==> src/rtl/jk_pkg.sv <==
// Shared JK flip-flop command encoding and next-state function,
// used by the counter RTL and by behavioural models.
package jk_pkg;

    localparam logic [1:0] JK_HOLD = 2'b00;
    localparam logic [1:0] JK_RST  = 2'b01;
    localparam logic [1:0] JK_SET  = 2'b10;
    localparam logic [1:0] JK_TOG  = 2'b11;

    function automatic logic jk_next(input logic q, input logic j, input logic k);
        logic r;
        case ({j, k})
            JK_HOLD: r = q;
            JK_RST:  r = 1'b0;
            JK_SET:  r = 1'b1;
            JK_TOG:  r = ~q;
            default: r = q;
        endcase
        return r;
    endfunction

endpackage

==> src/rtl/jk_mod_counter_if.sv <==
// Control/status bundle of the JK modulo counter: the controller side
// drives en/up/load/din, the counter side returns its state and flags.
interface jk_mod_counter_if #(
    parameter int WIDTH = 4
);
    logic             en;
    logic             up;
    logic             load;
    logic [WIDTH-1:0] din;
    logic [WIDTH-1:0] count;
    logic [WIDTH-1:0] count_bar;
    logic             tc;
    logic             wrap;

    modport master (
        output en, up, load, din,
        input  count, count_bar, tc, wrap
    );

    modport slave (
        input  en, up, load, din,
        output count, count_bar, tc, wrap
    );
endinterface

==> src/rtl/jk_mod_counter_cell.sv <==
// One JK flip-flop storage cell with asynchronous active-low reset;
// qbar is always the complement of q.
module jk_ff_cell
    import jk_pkg::*;
(
    input  logic clk,
    input  logic reset,
    input  logic j,
    input  logic k,
    output logic q,
    output logic qbar
);
    logic q_q;

    // JK state update
    always_ff @(posedge clk or negedge reset) begin
        if (!reset) begin
            q_q <= 1'b0;
        end else begin
            q_q <= jk_next(q_q, j, k);
        end
    end

    assign q    = q_q;
    assign qbar = ~q_q;
endmodule

==> src/rtl/jk_mod_counter.sv <==
// Modulo-MOD up/down counter: per-bit JK excitation logic driving a bank of
// JK cells, with combinational terminal count and a registered wrap pulse.
module jk_mod_counter
    import jk_pkg::*;
#(
    parameter int WIDTH = 4,
    parameter int MOD   = 10
) (
    input  logic        clk,
    input  logic        reset,
    jk_mod_counter_if.slave bus
);
    // WIDTH-bit constants keep the MOD-1 compare overflow-free at MOD = 2^WIDTH
    localparam logic [WIDTH-1:0] MAX_C  = WIDTH'(MOD - 1);
    localparam logic [WIDTH-1:0] ZERO_C = {WIDTH{1'b0}};
    localparam logic [WIDTH-1:0] ONE_C  = {{(WIDTH-1){1'b0}}, 1'b1};

    logic [WIDTH-1:0] q_s;
    logic [WIDTH-1:0] qb_s;
    logic [WIDTH-1:0] next_s;
    logic [WIDTH-1:0] j_s;
    logic [WIDTH-1:0] k_s;
    logic             tc_s;
    logic             wrap_d;
    logic             wrap_q;

    // Next state and JK excitation: load forces bits, count toggles changing bits
    always_comb begin
        next_s = q_s;
        j_s    = ZERO_C;
        k_s    = ZERO_C;
        if (bus.load) begin
            next_s = (bus.din > MAX_C) ? MAX_C : bus.din;
            j_s    = next_s;
            k_s    = ~next_s;
        end else if (bus.en) begin
            if (bus.up) begin
                next_s = (q_s == MAX_C) ? ZERO_C : (q_s + ONE_C);
            end else begin
                next_s = (q_s == ZERO_C) ? MAX_C : (q_s - ONE_C);
            end
            j_s = q_s ^ next_s;
            k_s = q_s ^ next_s;
        end else begin
            next_s = q_s;
        end
    end

    assign tc_s   = bus.en & ~bus.load &
                    ((bus.up & (q_s == MAX_C)) | (~bus.up & (q_s == ZERO_C)));
    assign wrap_d = tc_s;

    // Wrap pulse: terminal count taken on the previous edge
    always_ff @(posedge clk or negedge reset) begin
        if (!reset) begin
            wrap_q <= 1'b0;
        end else begin
            wrap_q <= wrap_d;
        end
    end

    for (genvar gi = 0; gi < WIDTH; gi++) begin : g_cell
        jk_ff_cell u_cell (
            .clk  (clk),
            .reset(reset),
            .j    (j_s[gi]),
            .k    (k_s[gi]),
            .q    (q_s[gi]),
            .qbar (qb_s[gi])
        );
    end

    assign bus.count     = q_s;
    assign bus.count_bar = qb_s;
    assign bus.tc        = tc_s;
    assign bus.wrap      = wrap_q;
endmodule

==> src/flat_wrapper.sv <==
// flat-port wrapper written by rule: the top's interface ports become plain ports
module jk_mod_counter_flat import jk_pkg::*;
#(
    parameter int WIDTH = 4,
    parameter int MOD   = 10
)
  (clk, reset, bus_en, bus_up, bus_load, bus_din, bus_count, bus_count_bar, bus_tc, bus_wrap);
  jk_mod_counter_if #(.WIDTH(WIDTH)) bus_i ();
  input  logic clk;
  input  logic reset;
  input wire logic [$bits(bus_i.en)-1:0] bus_en;
  input wire logic [$bits(bus_i.up)-1:0] bus_up;
  input wire logic [$bits(bus_i.load)-1:0] bus_load;
  input wire logic [$bits(bus_i.din)-1:0] bus_din;
  output wire logic [$bits(bus_i.count)-1:0] bus_count;
  output wire logic [$bits(bus_i.count_bar)-1:0] bus_count_bar;
  output wire logic [$bits(bus_i.tc)-1:0] bus_tc;
  output wire logic [$bits(bus_i.wrap)-1:0] bus_wrap;
  assign bus_i.en = bus_en;
  assign bus_i.up = bus_up;
  assign bus_i.load = bus_load;
  assign bus_i.din = bus_din;
  assign bus_count = bus_i.count;
  assign bus_count_bar = bus_i.count_bar;
  assign bus_tc = bus_i.tc;
  assign bus_wrap = bus_i.wrap;
  jk_mod_counter #(.WIDTH(WIDTH), .MOD(MOD)) u_core (.clk(clk), .reset(reset), .bus(bus_i));
endmodule
==> config.mk <==
export PLATFORM = ihp-sg13g2
export DESIGN_NAME = jk_mod_counter_flat
export DESIGN_NICKNAME = d
export VERILOG_FILES = /design/src/rtl/jk_pkg.sv /design/src/rtl/jk_mod_counter_if.sv /design/src/rtl/jk_mod_counter_cell.sv /design/src/rtl/jk_mod_counter.sv /design/src/flat_wrapper.sv
export SDC_FILE = /design/constraint.sdc
export NUM_CORES = 1
export LEC_CHECK = 0
export BUFFER_PORTS_ARGS = -buffer_cell sg13g2_buf_2
export CELL_PAD_IN_SITES_DETAIL_PLACEMENT = 1
export CELL_PAD_IN_SITES_GLOBAL_PLACEMENT = 1
export CORE_AREA = 20 20 83 86
export CTS_BUF_LIST = sg13g2_buf_4
export DETAILED_ROUTE_END_ITERATION = 12
export DIE_AREA = 0 0 103 106
export MAX_ROUTING_LAYER = Metal4
export PLACE_DENSITY_LB_ADDON = 0.1
export REMOVE_ABC_BUFFERS = 1
export SYNTH_ARGS = -nofsm -noshare
export SYNTH_HDL_FRONTEND = slang
export SYNTH_SLANG_ARGS = --single-unit
export TNS_END_PERCENT = 100
==> constraint.sdc <==
create_clock -name clk -period 2.2 [get_ports clk]
set_clock_uncertainty 0.15 [all_clocks]
set_input_delay 0.44 -clock clk [delete_from_list [all_inputs] [get_ports clk]]
set_output_delay 0.44 -clock clk [all_outputs]
set_load 0.005 [all_outputs]
; ---- Yosys cells after proc, flatten, opt, wreduce, memory -nomap -nowiden
; Cells that the tools add are included.
[totals]
regBits = 5
inputBits = 9
out_inout_bits = 10
word_cells = 52
[op_classes]
add_sub_neg = 2
n_lt_le_gt_ge = 1
eq_ne = 13
n_mux = 13
n_bitwise = 13
reduce_logical = 5
[ops]
columns = op, count
row1 = 4-bit 2-to-1 mux, 9
row2 = 2-bit == test (second input constant), 8
row3 = 1-bit one-hot mux with 3 select lines, 4
row4 = 2-bit by 1-bit == test with 1-bit output (second input constant), 4
row5 = 2-bit zero test, 4
row6 = 1-bit NOT, 6
row7 = 4-bit by 1-bit adder with 4-bit output (second input constant), 1
row8 = 1-bit AND, 4
row9 = 4-bit == test (second input constant), 1
row10 = 4-bit greater-than comparator (second input constant), 1
row11 = 4-bit zero test, 1
row12 = 4-bit NOT, 1
row13 = 4-bit by 1-bit subtractor with 4-bit output (second input constant), 1
row14 = 4-bit XOR, 1
row15 = 1-bit bitwise OR, 1

; ---- Logic depth before layout (Yosys ltp)
; Gate-level depths: netlist of the first run.
[logic_depth]
word_depth = 10
mapped_depth = 5
ltp_nobuf = 4

; ---- Cells and area by module
; From an unflattened synthesis of the first run, not the netlist that was laid out.
[hier_totals]
cells_unflattened = 57
hier_area_um2 = 772.9
[modules_own_cells]
columns = mod, n_inst, cells_per_inst, area_each_um2, seq_area_each_um2
row1 = jk_mod_counter, 1, 41, 453.5, 49.0
row2 = jk_ff_cell, 4, 4, 79.8, 49.0

; ---- Worst setup path before layout of the first run
; Ideal clock, no wire load.
[synth_timing]
path_kind = input to output
startpoint = input bus_load
endpoint = output bus_tc
arrival_ns = 0.752
required_ns = 1.610
setup_slack_ns = 0.858
path_stages = 2
n_path_buf = 1
path_cell_list = buf_1 nor4_1
[synth_via]
elab_chain_cells = 3
[synth_rtl]
columns = element, line
row1 = start: declaration, flat_wrapper.sv:13  ; input wire logic [$bits(bus_i.load)-1:0] bus_load;
row2 = 1-bit NOT, jk_mod_counter.sv:49  ; assign tc_s = bus.en & ~bus.load &
row3 = 1-bit AND (2 in a row), jk_mod_counter.sv:49
row4 = end: declaration, flat_wrapper.sv:17  ; output wire logic [$bits(bus_i.tc)-1:0] bus_tc;
; No other way between the ends.

; ---- Worst setup path in the final report of the first run
[layout_timing]
startpoint = input bus_up
endpoint = output bus_tc
[layout_via]
elab_chain_cells = 4
elab_cells_between_ends = 5
classes_between = bitwise: 5
[layout_rtl]
columns = element, line
row1 = start: declaration, flat_wrapper.sv:12  ; input wire logic [$bits(bus_i.up)-1:0] bus_up;
row2 = 1-bit NOT, jk_mod_counter.sv:50  ; ((bus.up & (q_s == MAX_C)) | (~bus.up & (q_s == ZERO_C)));
row3 = 1-bit AND, jk_mod_counter.sv:50
row4 = 1-bit bitwise OR (*), jk_mod_counter.sv:50
row5 = 1-bit AND (*), jk_mod_counter.sv:49
; Every way passes the cells marked *; elsewhere a longest branch is shown, timed or not.

==> results of run 1 <==
-- through the flow --
step / area [µm²] / total power, mW / hold WS (ps)
2_1_floorplan: 668 / 0.173 / 224
3_3_place_gp: 860 / 0.211 / 125
3_5_place_dp: 860 / 0.210 / 129
4_1_cts: 909 / 0.288 / 139
5_1_grt: 909 / 0.304 / 153
6_report: 909 / 0.285 / 133
-- report_power, final --
part | switching (mW) | internal (mW) | total [mW]
sequential | 0.00655 | 0.134 | 0.141
combinational | 0.0346 | 0.0312 | 0.0659
clock | 0.0270 | 0.0510 | 0.0782
total | 0.0682 | 0.216 | 0.285
-- state kept, by name (all words and copies together) (netlist names) --
name and count:
u_core.g_cell.u_cell.q 4, u_core.bus.wrap 1
-- logic make-up (layout without fill, tap and decap cells) --
logic type | Yosys count | in the layout | synth area share
XOR/XNOR | 2 | 2 | 0.0384
AO/OA/AOI/OAI | 14 | 14 | 0.189
buffers and inverters | 15 | 31 | 0.153
AND/OR/NAND/NOR | 22 | 22 | 0.295
flip-flops | 5 | 5 | 0.324
-- per-layer routing --
metal | track usage | vias to the layer above | wire length [µm]
Metal1 | - | 229 | -
Metal2 | 0.0621 | 174 | 1060
Metal3 | 0.0444 | 0 | 906
Metal4 | 0 | 0 | 0
Metal5 | - | - | 0
-- path summary, 6_finish.rpt --
kind / cells after the start / slack (ps) / to
max: 5 / 580 / bus_tc
min: 1 / 130 / u_core.bus.wrap
max reg2reg: 4 / 1090 / u_core.g_cell[2].u_cell.q
min reg2reg: 1 / 130 / u_core.bus.wrap
max in group asynchronous: 1 / 1530 / u_core.g_cell[2].u_cell.q
min in group asynchronous: 1 / 350 / u_core.g_cell[1].u_cell.q
-- layout by cell type, fill, tap and decap left out, drive strengths merged --
cell     n
a21o     1
a21oi    2
a221oi   2
a22oi    1
and2     1
and4     1
buf     25
dfrbpq   5
inv      6
nand2    3
nand2b   4
nand3    4
nand3b   2
nor2     1
nor2b    1
nor3     1
nor4     2
o21ai    8
or2      1
or3      1
xnor2    2
-- layout make-up --
class / instances / area [µm²] / area share
multi-input combinational: 38 / 396 / 0.435
sequential: 5 / 245 / 0.269
timing repair buffer: 22 / 192 / 0.212
clock buffer: 3 / 43.5 / 0.0479
inverter: 5 / 27.2 / 0.0299
clock inverter: 1 / 5.44 / 0.00599
==> results.json, run 1 <==
{
  "status": "finished, final reports clean",
  "routed_wl_um": 1960,
  "path_clk_slew_ps": 30,
  "cts_buffer_depth": 2,
  "drv_fanout": 0,
  "hold_path_class": "flop to flop",
  "drtIter0Drc": 9,
  "synth_warnings": 1,
  "antenna_cells": 0,
  "drc": 0,
  "initial_utilization": 0.200,
  "synth_top_area_frac": 0.324,
  "vias_per_cell": 5.45,
  "cap_violations": 0,
  "path_class": "input pin to output pin",
  "track_usage": 0.0365,
  "cts_sinks": 5,
  "tap_cells": 0,
  "finalSetupTns_ps": 0,
  "ant_nets": 0,
  "min_period_ps": 1620,
  "cts_hold_buf": 0,
  "syn_inst": 58,
  "synth_commonest_cells": "9 x buf_1, 8 x o21ai_1, 5 x dfrbpq_1, 5 x inv_1",
  "hpwl_um": 1640,
  "min_period_over_period": 0.735,
  "cts-buffers-inserted": 3,
  "crit_top_cell": "buf_2",
  "yosysTopAreaCell": "dfrbpq_1",
  "setup_viol": 0,
  "die_w_um": 103,
  "power_density_nw_per_um2": 313,
  "grt_max_degree": 9,
  "cts_resized": 0,
  "drive_gt1_frac": 0.297,
  "fin_util": 0.241,
  "post-cts-setup-buffers": 0,
  "irDropWorstVdd_mv": 1.18,
  "insertion_delay_ps": 160,
  "p_leak_nw": 175,
  "ys_top_cells_by_area": "dfrbpq_1 32%, o21ai_1 9.6%, buf_1 8.6%, nand2b_1 4.8%, nand3_1 4.8%",
  "reg2reg_from": "u_core.g_cell[0].u_cell.q",
  "min_from": "u_core.g_cell[2].u_cell.q",
  "die_area_um2": 10900,
  "grt_pass1_wl_um": 2960,
  "grt_pass1_vias": 466,
  "port_buffers": 18,
  "core_um2": 3770,
  "slew_viol_final": 0,
  "path_max_fanout": 8,
  "cts-root-buf": "buf_4",
  "critPathSlowestCell": "nor4_1",
  "finalHoldViolCount": 0,
  "syn_area_per_cell_um2": 13.0,
  "post-place-ws_ps": 577,
  "htreeDepth": 1,
  "ys_seq_elements": 5,
  "ys_seq_area_frac": 0.324,
  "tightest_slew_ps": 178,
  "num_io_pins": 19,
  "cp-startpoint": "bus_up",
  "ys_types": 23,
  "cp.required_ps": 1610,
  "antenna_found_initial": 0,
  "synth_most_common_cell": "buf_1",
  "cts_tree": "built",
  "globalplace.congestion": 0.628,
  "overflow": 0,
  "crit_arrival_ps": 1030,
  "place_inst": 70,
  "vias": 403,
  "path_cells": "buf_2, and2_1, a21oi_1, nor4_1, buf_2",
  "end_kind": "output pin",
  "crit_family": "simple AND/OR/NAND/NOR gates",
  "synth_area_um2": 757,
  "avgRoutedWirePerCell_um": 26.5,
  "crit_path_max_incr_delay_ps": 160,
  "drt_first_pass_iters": 2,
  "ys.flop_type": "dfrbpq_1",
  "final_nets": 84,
  "worst_slack_ps": 584,
  "rsz0062_at_grt": "false",
  "critPathLaunchType": "input pin",
  "n_fill_cell": 306,
  "finalNonFillerCells": 74,
  "fmax_ghz": 0.619,
  "slew_headroom": 0.929,
  "placementRows": 16,
  "path_buf_inv": 2,
  "areaGrowthSynthToFinish_pct": 20.1,
  "die_y_um": 106
}
(Power assumes the default switching activity.)
==> run 2: changes to the inputs <==
- clock period: 2.2 -> 1.5 ns (I/O delays scaled with it)
==> results.json, run 2 (synthesis results as in run 1) <==
{
  "power_uw": 415,
  "placementRows": 16,
  "p_int_uw": 317,
  "stdcell_area_um2": 909,
  "die_w_um": 103,
  "finalHoldViolCount": 0,
  "fmax_ghz": 0.750,
  "wl_metal2_um": 997,
  "globalplace.congestion": 0.624,
  "p_leak_nw": 174,
  "rsz0062_at_grt": "false",
  "cts-root-buf": "buf_4",
  "vias_per_cell": 5.50,
  "worst_slack_ps": 166,
  "reg2reg_from": "u_core.g_cell[0].u_cell.q",
  "placed_area_um2": 860,
  "core_um2": 3770,
  "cts_hold_buf": 0,
  "setup_viol": 0,
  "port_buffers": 18,
  "areaGrowthSynthToFinish_pct": 20.1,
  "initial_utilization": 0.200,
  "path_class": "flop to output pin",
  "antenna_found_initial": 0,
  "cts_buffer_depth": 2,
  "reg2reg_depth": 4,
  "p_clk_frac": 0.270,
  "antenna_cells": 0,
  "cts-buffers-inserted": 3,
  "ant_nets": 0,
  "die_y_um": 106,
  "routed-wl-metal4_um": 0,
  "drtIter0Drc": 10,
  "slew_viol_final": 0,
  "combPwrFrac": 0.229,
  "cp.required_ps": 1050,
  "cap_violations": 0,
  "final_common_cell": "buf_2",
  "hold_path_class": "flop to flop",
  "path_clk_slew_ps": 30,
  "min_path_cells": 1,
  "cts_tree": "built",
  "regArea_um2": 245,
  "cts_sinks": 5,
  "path_max_fanout": 8,
  "status": "finished, final reports clean",
  "critPathLaunchType": "flop",
  "largest_register_ff_count": 4,
  "final_nets": 84,
  "insertion_delay_ps": 160,
  "min_from": "u_core.g_cell[2].u_cell.q",
  "cts_resized": 0,
  "htreeDepth": 1,
  "track_usage": 0.0379,
  "drv_fanout": 0,
  "holdWs_ps": 124,
  "end_kind": "output pin",
  "hpwl_um": 1590,
  "wl_metal3_um": 921,
  "drt_first_pass_iters": 4,
  "min_period_over_period": 0.889,
  "p_sw_uw": 97.5,
  "power_density_nw_per_um2": 456,
  "tap_cells": 0,
  "min_period_ps": 1330,
  "crit_arrival_ps": 880,
  "irDropWorstVdd_mv": 2.14,
  "post-place-ws_ps": 159,
  "grt_pass1_wl_um": 3030,
  "most-common-layout-cells": "18 x buf_2, 8 x o21ai_1, 6 x inv_1, 5 x dfrbpq_1",
  "grt_pass1_vias": 467,
  "die_area_um2": 10900,
  "grt_max_degree": 9,
  "n_fill_cell": 305,
  "tightest_slew_ps": 178,
  "finalSetupTns_ps": 0,
  "rr_endpoint": "u_core.g_cell[2].u_cell.q",
  "pwr-share-seq": 0.501,
  "slew_headroom": 0.929,
  "post-cts-setup-buffers": 0,
  "whs_endpoint": "u_core.bus.wrap",
  "num_io_pins": 19,
  "drive_gt1_frac": 0.297,
  "avgRoutedWirePerCell_um": 25.9,
  "vias": 407,
  "worst-r2r-setup-slack_ps": 410,
  "multiInputGateArea_um2": 396,
  "switching_share": 0.235,
  "overflow": 0,
  "drc": 0,
  "routed_wl_um": 1920
}
## run 2: cell counts in the layout (fill, tap and decap cells not counted)
No cell type changed its count.
## run 2: stage by stage
step / instances / utilization
floorplan: 48 / -
detailed placement: 70 / 0.228
CTS: 74 / 0.241
global placement: 70 / 0.228
global route: 74 / 0.241
finish: 74 / 0.241
## run 2: how the worst max path moves through the flow
stage                              startpoint      to  cells after the start  slack, ps
finish              u_core.g_cell[1].u_cell.q  bus_tc                      3        170
global route        u_core.g_cell[1].u_cell.q  bus_tc                      3         40
CTS                 u_core.g_cell[1].u_cell.q  bus_tc                      3        130
detailed placement                     bus_up  bus_tc                      5        160
global placement                       bus_up  bus_tc                      5        190
floorplan           u_core.g_cell[0].u_cell.q  bus_tc                      3        440
## run 2: power groups by stage
stage                     clock network [mW]  logic, mW  registers [mW]
after floorplan                            0     0.0397           0.214
after CTS                              0.115     0.0987           0.208
after detailed placement                   0     0.0984           0.210
after global placement                     0      0.101           0.210
after global routing                   0.125      0.110           0.210
final                                  0.112     0.0951           0.208
## run 2: critical path, cell delays in order, from the launching register on
cell	delay, ps
dfrbpq_1	250
nand2b_1	150
nor4_1	190
buf_2	130
## run 2: final cells by class
| type | instances | share of cell area |
|---|---|---|
| inverter | 5 | 0.0299 |
| multi-input combinational | 38 | 0.435 |
| clock inverter | 1 | 0.00599 |
| timing repair buffer | 22 | 0.212 |
| clock buffer | 3 | 0.0479 |
| sequential | 5 | 0.269 |
## run 2: layer usage
metal   share of wire  global-route usage
Metal2           0.52              0.0607
Metal3           0.48              0.0487
Metal4              0                   0
Metal5              0                   -
==> run 3: changes to the inputs <==
- CORE_AREA: 20 20 83 86 -> 18 18 81 84
- DIE_AREA: 0 0 103 106 -> 0 0 99 102
==> results.json, run 3 (synthesis results as in run 1) <==
{
  "die_area_um2": 10100,
  "p_sw_uw": 96.1,
  "min_period_over_period": 0.896,
  "num_io_pins": 19,
  "hold_path_class": "flop to flop",
  "grt_pass1_wl_um": 2970,
  "stdcell_area_um2": 916,
  "antenna_found_initial": 0,
  "cts-buffers-inserted": 3,
  "final_nets": 85,
  "drt_first_pass_iters": 4,
  "cts_resized": 0,
  "largest_register_ff_count": 4,
  "tightest_slew_ps": 165,
  "overflow": 0,
  "antenna_cells": 0,
  "critPathLaunchType": "flop",
  "grt_pass1_vias": 465,
  "finalSetupTns_ps": 0,
  "drtIter0Drc": 40,
  "tap_cells": 0,
  "routed-wl-metal4_um": 0,
  "final_common_cell": "buf_2",
  "status": "finished, final reports clean",
  "avgRoutedWirePerCell_um": 24.4,
  "most-common-layout-cells": "18 x buf_2, 8 x o21ai_1, 6 x inv_1, 5 x buf_1, 5 x dfrbpq_1",
  "fmax_ghz": 0.744,
  "crit_arrival_ps": 890,
  "die_y_um": 102,
  "routed_wl_um": 1830,
  "irDropWorstVdd_mv": 5.36,
  "power_density_nw_per_um2": 452,
  "areaGrowthSynthToFinish_pct": 21.1,
  "cp.required_ps": 1050,
  "wl_metal2_um": 1040,
  "path_clk_slew_ps": 30,
  "cts_sinks": 5,
  "globalplace.congestion": 0.597,
  "p_leak_nw": 189,
  "cts_tree": "built",
  "slew_viol_final": 0,
  "die_w_um": 99,
  "fin_util": 0.229,
  "hpwl_um": 1530,
  "path_class": "flop to output pin",
  "rsz0062_at_grt": "false",
  "ant_nets": 0,
  "min_period_ps": 1340,
  "combPwrFrac": 0.235,
  "drv_fanout": 0,
  "placementRows": 17,
  "placed_area_um2": 867,
  "end_kind": "output pin",
  "setup_viol": 0,
  "track_usage": 0.0370,
  "insertion_delay_ps": 160,
  "pwr-share-seq": 0.499,
  "n_fill_cell": 319,
  "p_clk_frac": 0.266,
  "cts_buffer_depth": 2,
  "vias_per_cell": 5.48,
  "port_buffers": 18,
  "vias": 411,
  "drive_gt1_frac": 0.293,
  "path_max_fanout": 5,
  "cap_violations": 0,
  "cts-root-buf": "buf_4",
  "wl_metal3_um": 791,
  "switching_share": 0.232,
  "grt_max_degree": 9,
  "top_layer": "Metal3",
  "slew_headroom": 0.934,
  "htreeDepth": 1,
  "cts_hold_buf": 0,
  "core_um2": 4010,
  "initial_utilization": 0.189,
  "finalHoldViolCount": 0,
  "post-cts-setup-buffers": 0,
  "drc": 0,
  "p_int_uw": 318
}
-- run 3: cell count changes in the layout (fill, tap and decap cells not counted), sizes merged --
cell / change
buf: +1
-- run 3: final timing paths --
| kind | startpoint | end | slack, ps | depth (start not counted) |
|---|---|---|---|---|
| worst max-delay path | u_core.g_cell[0].u_cell.q | bus_tc | 160 | 4 |
| worst min-delay path | u_core.g_cell[2].u_cell.q | u_core.bus.wrap | 120 | 1 |
| worst max register to register | u_core.g_cell[0].u_cell.q | u_core.g_cell[2].u_cell.q | 410 | 4 |
| worst min register to register | u_core.g_cell[2].u_cell.q | u_core.bus.wrap | 120 | 1 |
| max in group asynchronous | reset | u_core.g_cell[3].u_cell.q | 970 | 1 |
| min in group asynchronous | reset | u_core.bus.wrap | 210 | 1 |
-- run 3: power groups by stage --
| stage | clock network (mW) | logic [mW] | registers (mW) |
|---|---|---|---|
| 2_1_floorplan | 0 | 0.0397 | 0.214 |
| 3_3_place_gp | 0 | 0.101 | 0.210 |
| 3_5_place_dp | 0 | 0.0992 | 0.209 |
| 4_1_cts | 0.114 | 0.0995 | 0.208 |
| 5_1_grt | 0.122 | 0.111 | 0.210 |
| 6_report | 0.110 | 0.0974 | 0.207 |
-- run 3: metal layers --
metal	GRT usage	vias to the layer above
Metal5	-	-
Metal3	0.0405	0
Metal4	0	0
Metal1	-	232
Metal2	0.0696	179
-- run 3: metrics by stage --
stage / hold slack [ps] / setup WS, ps / std cells / total power [mW]
2_1_floorplan: 224 / 441 / 48 / 0.253
3_3_place_gp: 130 / 177 / 71 / 0.311
3_5_place_dp: 122 / 153 / 71 / 0.309
4_1_cts: 132 / 117 / 75 / 0.421
5_1_grt: 149 / 26.5 / 75 / 0.443
6_report: 123 / 155 / 75 / 0.415
-- run 3: critical path, stage by stage (launching register included) --
cell	delay [ps]
dfrbpq_1	240
and2_1	140
a21oi_1	80
nor4_1	150
buf_2	130
-- run 3: layout make-up --
class / count / area (µm²) / area share
multi-input cells: 38 / 396 / 0.432
clock buffers: 3 / 43.5 / 0.0475
clock inverters: 1 / 5.44 / 0.00594
repair buffers: 23 / 200 / 0.218
inverters: 5 / 27.2 / 0.0297
flip-flops and latches: 5 / 245 / 0.267
